[src/rtl/mem_arbiter.sv]
// mem_arbiter: round-robin I/D line-fill and write-back arbiter onto a single-port line memory,
// with a park cycle between transactions so stale rvalid/wdone can never satisfy the next request.
module mem_arbiter #(
  parameter int ARCH_BITS = 32,
  parameter int LINE_BITS = 128,
  parameter int PARK_BIT  = 31
) (
  input  logic                 clk,
  input  logic                 rst,
  input  logic                 i_req,
  input  logic [ARCH_BITS-1:0] i_addr,
  output logic                 i_done,
  output logic [LINE_BITS-1:0] i_rdata,
  input  logic                 d_req,
  input  logic                 d_we,
  input  logic [ARCH_BITS-1:0] d_addr,
  input  logic [LINE_BITS-1:0] d_wdata,
  output logic                 d_done,
  output logic [LINE_BITS-1:0] d_rdata,
  output logic [ARCH_BITS-1:0] mem_raddr,
  output logic [ARCH_BITS-1:0] mem_waddr,
  output logic [LINE_BITS-1:0] mem_wdata,
  output logic                 mem_we,
  input  logic [LINE_BITS-1:0] mem_rdata,
  input  logic                 mem_rvalid,
  input  logic                 mem_wdone
);
  localparam logic [ARCH_BITS-1:0] PARK_MASK = {{(ARCH_BITS-1){1'b0}}, 1'b1} << PARK_BIT;
  localparam logic [ARCH_BITS-1:0] LINE_MASK = ~{{(ARCH_BITS-4){1'b0}}, 4'hf};
  typedef enum logic [1:0] {IDLE, READ, WRITE, PARK} state_t;
  state_t r_state, w_next;
  logic r_gnt_d, r_last_d, w_pick_d, w_write;
  logic [ARCH_BITS-1:0] r_addr, w_addr;
  // D wins unless I is also pending and D had the previous grant
  assign w_pick_d = d_req & (~i_req | ~r_last_d);
  assign w_write  = w_pick_d & d_we;
  assign w_addr   = (w_pick_d ? d_addr : i_addr) & LINE_MASK;
  always_comb begin
    w_next = r_state;
    case (r_state)
      IDLE:    w_next = !(i_req || d_req) ? IDLE : w_write ? WRITE : READ;
      READ:    w_next = mem_rvalid ? PARK : READ;
      WRITE:   w_next = mem_wdone ? PARK : WRITE;
      default: w_next = IDLE;
    endcase
  end
  always_ff @(posedge clk) begin
    if (rst) begin
      r_state   <= IDLE;
      r_gnt_d   <= 1'b0;
      r_last_d  <= 1'b0;
      r_addr    <= '0;
      i_done    <= 1'b0;
      d_done    <= 1'b0;
      i_rdata   <= '0;
      d_rdata   <= '0;
      mem_raddr <= PARK_MASK;
      mem_waddr <= PARK_MASK;
      mem_wdata <= '0;
      mem_we    <= 1'b0;
    end else begin
      r_state <= w_next;
      i_done  <= 1'b0;
      d_done  <= 1'b0;
      case (r_state)
        IDLE: if (i_req || d_req) begin
          r_gnt_d  <= w_pick_d;
          r_last_d <= w_pick_d;
          r_addr   <= w_addr;
          if (w_write) begin
            mem_waddr <= w_addr;
            mem_wdata <= d_wdata;
            mem_we    <= 1'b1;
          end else mem_raddr <= w_addr;
        end
        READ: if (mem_rvalid) begin
          if (r_gnt_d) d_rdata <= mem_rdata;
          else i_rdata <= mem_rdata;
          d_done <= r_gnt_d;
          i_done <= !r_gnt_d;
        end
        WRITE: if (mem_wdone) begin
          mem_we <= 1'b0;
          d_done <= 1'b1;
        end
        PARK: begin
          mem_raddr <= r_addr ^ PARK_MASK;
          mem_we    <= 1'b0;
        end
      endcase
    end
  end
  a_hold: assert property (@(posedge clk) disable iff (rst)
    (r_state == READ || r_state == WRITE) |-> (r_gnt_d ? d_req : i_req))
    else $error("mem_arbiter: client dropped req mid-transaction");
  a_park: assert property (@(posedge clk) disable iff (rst)
    !(i_req && i_addr[PARK_BIT]) && !(d_req && d_addr[PARK_BIT]))
    else $error("mem_arbiter: request address has the park bit set");
endmodule

[config.mk]
export PLATFORM = ihp-sg13g2
export DESIGN_NAME = mem_arbiter
export DESIGN_NICKNAME = d
export VERILOG_FILES = /design/src/rtl/mem_arbiter.sv
export SDC_FILE = /design/constraint.sdc
export NUM_CORES = 1
export LEC_CHECK = 0
export BUFFER_PORTS_ARGS = -buffer_cell sg13g2_buf_2
export CAP_MARGIN = 30
export CORE_MARGIN = 20
export CORE_UTILIZATION = 58
export CTS_BUF_LIST = sg13g2_buf_4
export DETAILED_ROUTE_END_ITERATION = 8
export GPL_ROUTABILITY_DRIVEN = 0
export GPL_TIMING_DRIVEN = 0
export PLACE_DENSITY = 0.95
export SYNTH_ARGS = -nofsm -noshare
export SYNTH_HDL_FRONTEND = slang
export SYNTH_SLANG_ARGS = --single-unit
[constraint.sdc]
create_clock -name clk -period 3.3 [get_ports clk]
set_input_delay 0.165 -clock clk [delete_from_list [all_inputs] [get_ports clk]]
set_output_delay 0.165 -clock clk [all_outputs]
set_load 0.03 [all_outputs]
Word level (Yosys, flattened, before mapping)
Cells that the tools add are included.
{"block": "totals", "latch_bits": 0, "word_cells": 54, "ff_bits": 478, "in_bits": 327, "output_inout_bits": 451, "romBits": 0, "memories": 0, "ramBits": 0}
{"block": "classes", "eq_ne": 7, "n_mux": 16, "add_sub_neg": 0, "reduce_logical": 12, "magnitude_cmp": 0, "shifts": 0, "bitwise": 8, "n_mul": 0, "n_div": 0}
{"operator": "$mux W32", "n": 3}
{"operator": "$pmux W32 S2", "n": 1}
{"operator": "$reduce_and A3 Y1", "n": 4}
{"operator": "$ne A2 B2 Y1 const B", "n": 4}
{"operator": "$mux W1", "n": 6}
{"operator": "$mux W2", "n": 3}
{"operator": "$pmux W2 S3", "n": 1}
{"operator": "$not A1 Y1", "n": 5}
{"operator": "$eq A2 B2 Y1 const B", "n": 2}
{"operator": "$reduce_and A4 Y1", "n": 1}
{"operator": "$pmux W1 S3", "n": 1}
{"operator": "$reduce_bool A3 Y1", "n": 1}
{"operator": "$reduce_or A3 Y1", "n": 1}
{"operator": "$and A1 B1 Y1", "n": 2}
{"operator": "$eq A2 B1 Y1 const B", "n": 1}
{"operator": "$logic_not A2 Y1", "n": 1}
{"operator": "$pmux W1 S2", "n": 1}
{"operator": "$reduce_and A2 Y1", "n": 1}
{"operator": "$reduce_bool A2 Y1", "n": 1}
{"operator": "$logic_not A1 Y1", "n": 1}
{"operator": "$logic_or A1 B1 Y1", "n": 1}
{"operator": "$or A1 B1 Y1", "n": 1}

Logic depth before layout (Yosys ltp)
{"block": "logic_depth", "word_depth": 7, "mapped_depth": 9, "depth_no_buf": 5}

Least setup slack after synthesis
OpenSTA, ideal clock, no wires.
{"block": "synth_timing", "path_type": "reg-to-reg", "start": "register r_last_d", "end": "register mem_wdata[100]", "path_stages_with_launch": 10, "arrival_time_ns": 0.937, "path_slack_ns": 2.234, "cell_sequence": "dfrbpq_1 > buf_16 > nand2_2 > and2_2 > and3_2 > buf_8 > buf_16 > buf_16 > nand2_2 > a21oi_2"}
{"block": "synth_between", "elab_chain_cells": 5}
{"element": "start, declared", "line": "32", "rtl": "logic r_gnt_d, r_last_d, w_pick_d, w_write;"}
{"element": "start signal, assigned", "line": "68", "rtl": "r_last_d <= w_pick_d;"}
{"element": "$not A1 Y1 (no line)"}
{"element": "$or A1 B1 Y1", "line": "35", "rtl": "assign w_pick_d = d_req & (~i_req | ~r_last_d);"}
{"element": "$and A1 B1 Y1", "line": "35"}
{"element": "$and A1 B1 Y1", "line": "36", "rtl": "assign w_write = w_pick_d & d_we;"}
{"element": "$reduce_and A3 Y1 (no line)"}
{"element": "end signal, assigned", "line": "72", "rtl": "mem_wdata <= d_wdata;"}
{"element": "end, declared", "line": "22", "rtl": "output logic [LINE_BITS-1:0] mem_wdata,"}
Every way passes these cells.
A chain may end at the register's enable or synchronous reset.

Worst setup path in the final report
{"block": "layout_timing", "start": "register r_state[1]", "end": "register mem_wdata[96]"}
{"block": "layout_between", "elab_chain_cells": 2}
{"element": "start, declared", "line": "31", "rtl": "state_t r_state, w_next;"}
{"element": "start signal, assigned", "line": "62", "rtl": "r_state <= w_next;"}
{"element": "$logic_not A2 Y1", "line": "65", "rtl": "case (r_state)"}
{"element": "$reduce_and A3 Y1 (no line)"}
Every way passes these cells.

==> flow_metrics.py <==
metrics = {
    "outcome": {
        "status": "finished with violations",
        "failed_checks": "max-fanout violations",
    },
    "final_layout": {
        "drive_above_1_share": 0.394,
        "area_growth_syn_to_layout_pct": 44.7,
        "fill_cells": 1873,
        "final_net_count": 4365,
    },
    "worst_setup_path": {
        "path_class": "reg2reg",
        "worst_ep_arrival_time_ns": 2.79,
        "endpoint_kind": "register",
        "critPathLaunch": "r_state[1]$_SDFF_PP0_",
        "required_ns": 3.66,
        "path_max_fanout": 8,
        "r2r_slack_ns": 0.86,
        "cp-endpoint": "mem_wdata[96]$_SDFFE_PP0P_",
        "r2r_cells": 12,
        "r2r_start": "r_state[1]$_SDFF_PP0_",
        "reg2reg_to": "mem_wdata[96]$_SDFFE_PP0P_",
        "cp-start-kind": "register",
    },
    "cts": {
        "clk_latency_ns": 0.50,
        "ctsHoldBuffers": 316,
        "clk_path_buf_depth": 3,
        "cts_sinks": 474,
        "cts_resized": 0,
        "cts_buffers": 102,
        "cts_setup_buffers": 0,
        "h-tree-depth": 4,
        "cts.root.buffer_cell": "buf_4",
        "cts_tree": "built",
        "clkSlewWorstSetupHoldPaths_ns": 0.05,
    },
    "drt": {
        "wl_metal2_um": 76600,
        "ant_nets": 0,
        "wl_metal4_um": 34500,
        "drt_iter0_markers": 3373,
        "dr.pass1.iters": 5,
        "wl_per_cell_um": 42.1,
        "vias": 27600,
        "via_per_inst": 6.72,
        "drt-total-wl_um": 173000,
        "drc": 0,
        "highest-signal-layer": "Metal5",
        "wl_metal3_um": 60800,
    },
    "synthesis": {
        "seq_area_frac_synth": 0.551,
        "synth_area_leaders": "dfrbpq_1 55%, nand2_2 8.9%, a21oi_2 8.6%, nand2_1 8.3%, a21oi_1 4.2%",
        "yosys_warnings": 1,
        "synth_most_common_cell": "nand2_1",
        "synth_top_area_frac": 0.551,
        "synth_largest_area_cell": "dfrbpq_1",
        "synthFlopType": "dfrbpq_1",
        "synth_commonest_cells": "484 x nand2_1, 474 x dfrbpq_1, 344 x nand2_2, 251 x a21oi_2, 195 x a21oi_1",
        "avgSynthCellArea_um2": 19.2,
        "postSynthCellCount": 2197,
        "synth-seq-cells": 474,
        "netlist_area_um2": 42100,
        "synth_cell_types": 31,
    },
    "placement": {
        "dp_hpwl_um": 106000,
        "port_buffers": 759,
    },
    "timing": {
        "grt_setup_unrepaired": "false",
        "hold_viol": 0,
        "drv_fanout": 1,
        "finClkSkew_ns": 0.0258,
        "post-route-period-util": 0.738,
        "max_freq_mhz": 410,
        "worstMarginPinSlew_ns": 0.760,
        "fin_crit_ns": 2.44,
        "setup_violations": 0,
        "slew_viol_final": 0,
        "slew_headroom": 0.697,
        "final.setup.tns_ns": 0,
    },
    "floorplanning": {
        "die_area_um2": 95800,
        "n_tap_cell": 0,
        "coreArea_um2": 71300,
        "placementRows": 70,
        "start_util": 0.591,
        "die_x_um": 310,
        "pin_count": 778,
        "fp.dieH_um": 310,
    },
    "hold_path": {
        "min-delay-path-class": "in2reg",
    },
    "power_and_ir_drop": {
        "power_density_nw_per_um2": 223,
        "p_leak_nw": 1300,
        "peakVddDrop_mv": 5.15,
        "total_power_mw": 13.6,
    },
    "global_route": {
        "antenna_found_initial": 1,
        "grt_overflow": 0,
        "grt_pass1_vias": 26100,
        "grtUsageTotal": 0.228,
        "grt_start_max_net_pins": 17,
        "grt_pass1_wl_um": 238000,
    },
    "flow_run": {
        "cap_violations": 0,
    },
}
[registers in the layout (all words and copies together) (netlist names)]
| register | count |
|---|---|
| r_last_d | 1 |
| d_done | 1 |
| r_addr | 28 |
| d_rdata | 128 |
| mem_we | 1 |
| r_state | 2 |
| mem_waddr | 28 |
| i_done | 1 |
| mem_wdata | 128 |
| i_rdata | 128 |
| mem_raddr | 28 |
[report_power, final]
group,internal (mW),switching [mW]
logic,0.921,1.32
clock network,1.32,1.77
registers,8.12,0.146
[placed cells by master, fill, tap and decap left out, types with 11 or more instances in the layout]
cell           netlist  final
a21oi_1            195    195
dlygate4sd3_1        0    316
nand4_1             27     27
tiehi                1    474
and2_1              29     29
buf_8               28     28
or3_1               27     27
nor2_1              59     59
a221oi_1            55     55
nor3_1              29     29
nand2_1            484    484
inv_2                0     11
dfrbpq_1           474    474
buf_16              38     38
buf_2               44    803
a21oi_2            251    251
buf_4               21    134
nand2_2            344    344
buf_1               68    250
inv_1                0     41
[area by class of cell]
class                           instances  area (um^2)  area share
Timing Repair Buffer                 1257        13400       0.219
Antenna cell                            2         10.9    0.000179
Clock inverter                         54          325     0.00533
Tie cell                              482         3500      0.0574
Clock buffer                          113         1640      0.0269
Buffer                                199         3580      0.0588
Multi-Input combinational cell       1522        15300       0.251
Sequential cell                       474        23200       0.381
[routing by layer]
metal | GRT usage | vias up
Metal4 | 0.102 | 121
Metal3 | 0.284 | 3144
Metal5 | 0.00181 | -
Metal2 | 0.565 | 13400
Metal1 | - | 10900
[through the flow]
step                worst slack, ns  instances  area [um^2]  hold WS, ns  utilization
floorplan                      2.23       2677        45600        0.264            -
global placement               2.04       3436        52500        0.283        0.737
detailed placement             1.02       3618        53800        0.287        0.755
CTS                           0.947       4101        60900       0.0380        0.855
global route                  0.722       4102        60900       0.0138        0.855
finish                        0.863       4103        61000       0.0906        0.855
[worst min-delay path by stage]
| stage | startpoint | to | slack (ns) | depth (start not counted) |
|---|---|---|---|---|
| after global placement | mem_raddr[6]$_SDFFE_PP0P_ | mem_raddr[6]$_SDFFE_PP0P_ | 0.28 | 2 |
| after global routing | d_addr[31] | r_addr[31]$_SDFFE_PP0P_ | 0.01 | 4 |
| after floorplan | d_wdata[107] | mem_wdata[107]$_SDFFE_PP0P_ | 0.26 | 2 |
| after detailed placement | i_rdata[9]$_SDFFE_PP0P_ | i_rdata[9]$_SDFFE_PP0P_ | 0.29 | 2 |
| final | d_addr[31] | r_addr[31]$_SDFFE_PP0P_ | 0.09 | 4 |
| after CTS | d_req | r_addr[5]$_SDFFE_PP0P_ | 0.04 | 5 |
[critical path, cell delays in order (launching register included)]
cell      delay, ns
dfrbpq_1       0.19
buf_8          0.08
buf_1          0.17
nor2_2         0.11
buf_8          0.09
and3_2         0.15
buf_8          0.09
buf_16         0.08
buf_1          0.55
buf_16         0.22
buf_1          0.32
nand2_2        0.15
a21oi_2        0.08
[logic make-up after synthesis]
logic type | Yosys count | synth area share
AND/OR/NAND/NOR | 1015 | 0.214
AO/OA/AOI/OAI | 505 | 0.148
flip-flops | 474 | 0.551
buffers and inverters | 199 | 0.0850
multiplexers | 2 | 0.000861
other | 2 | 0.000345
Note: power is estimated with default switching activity, not from simulation.
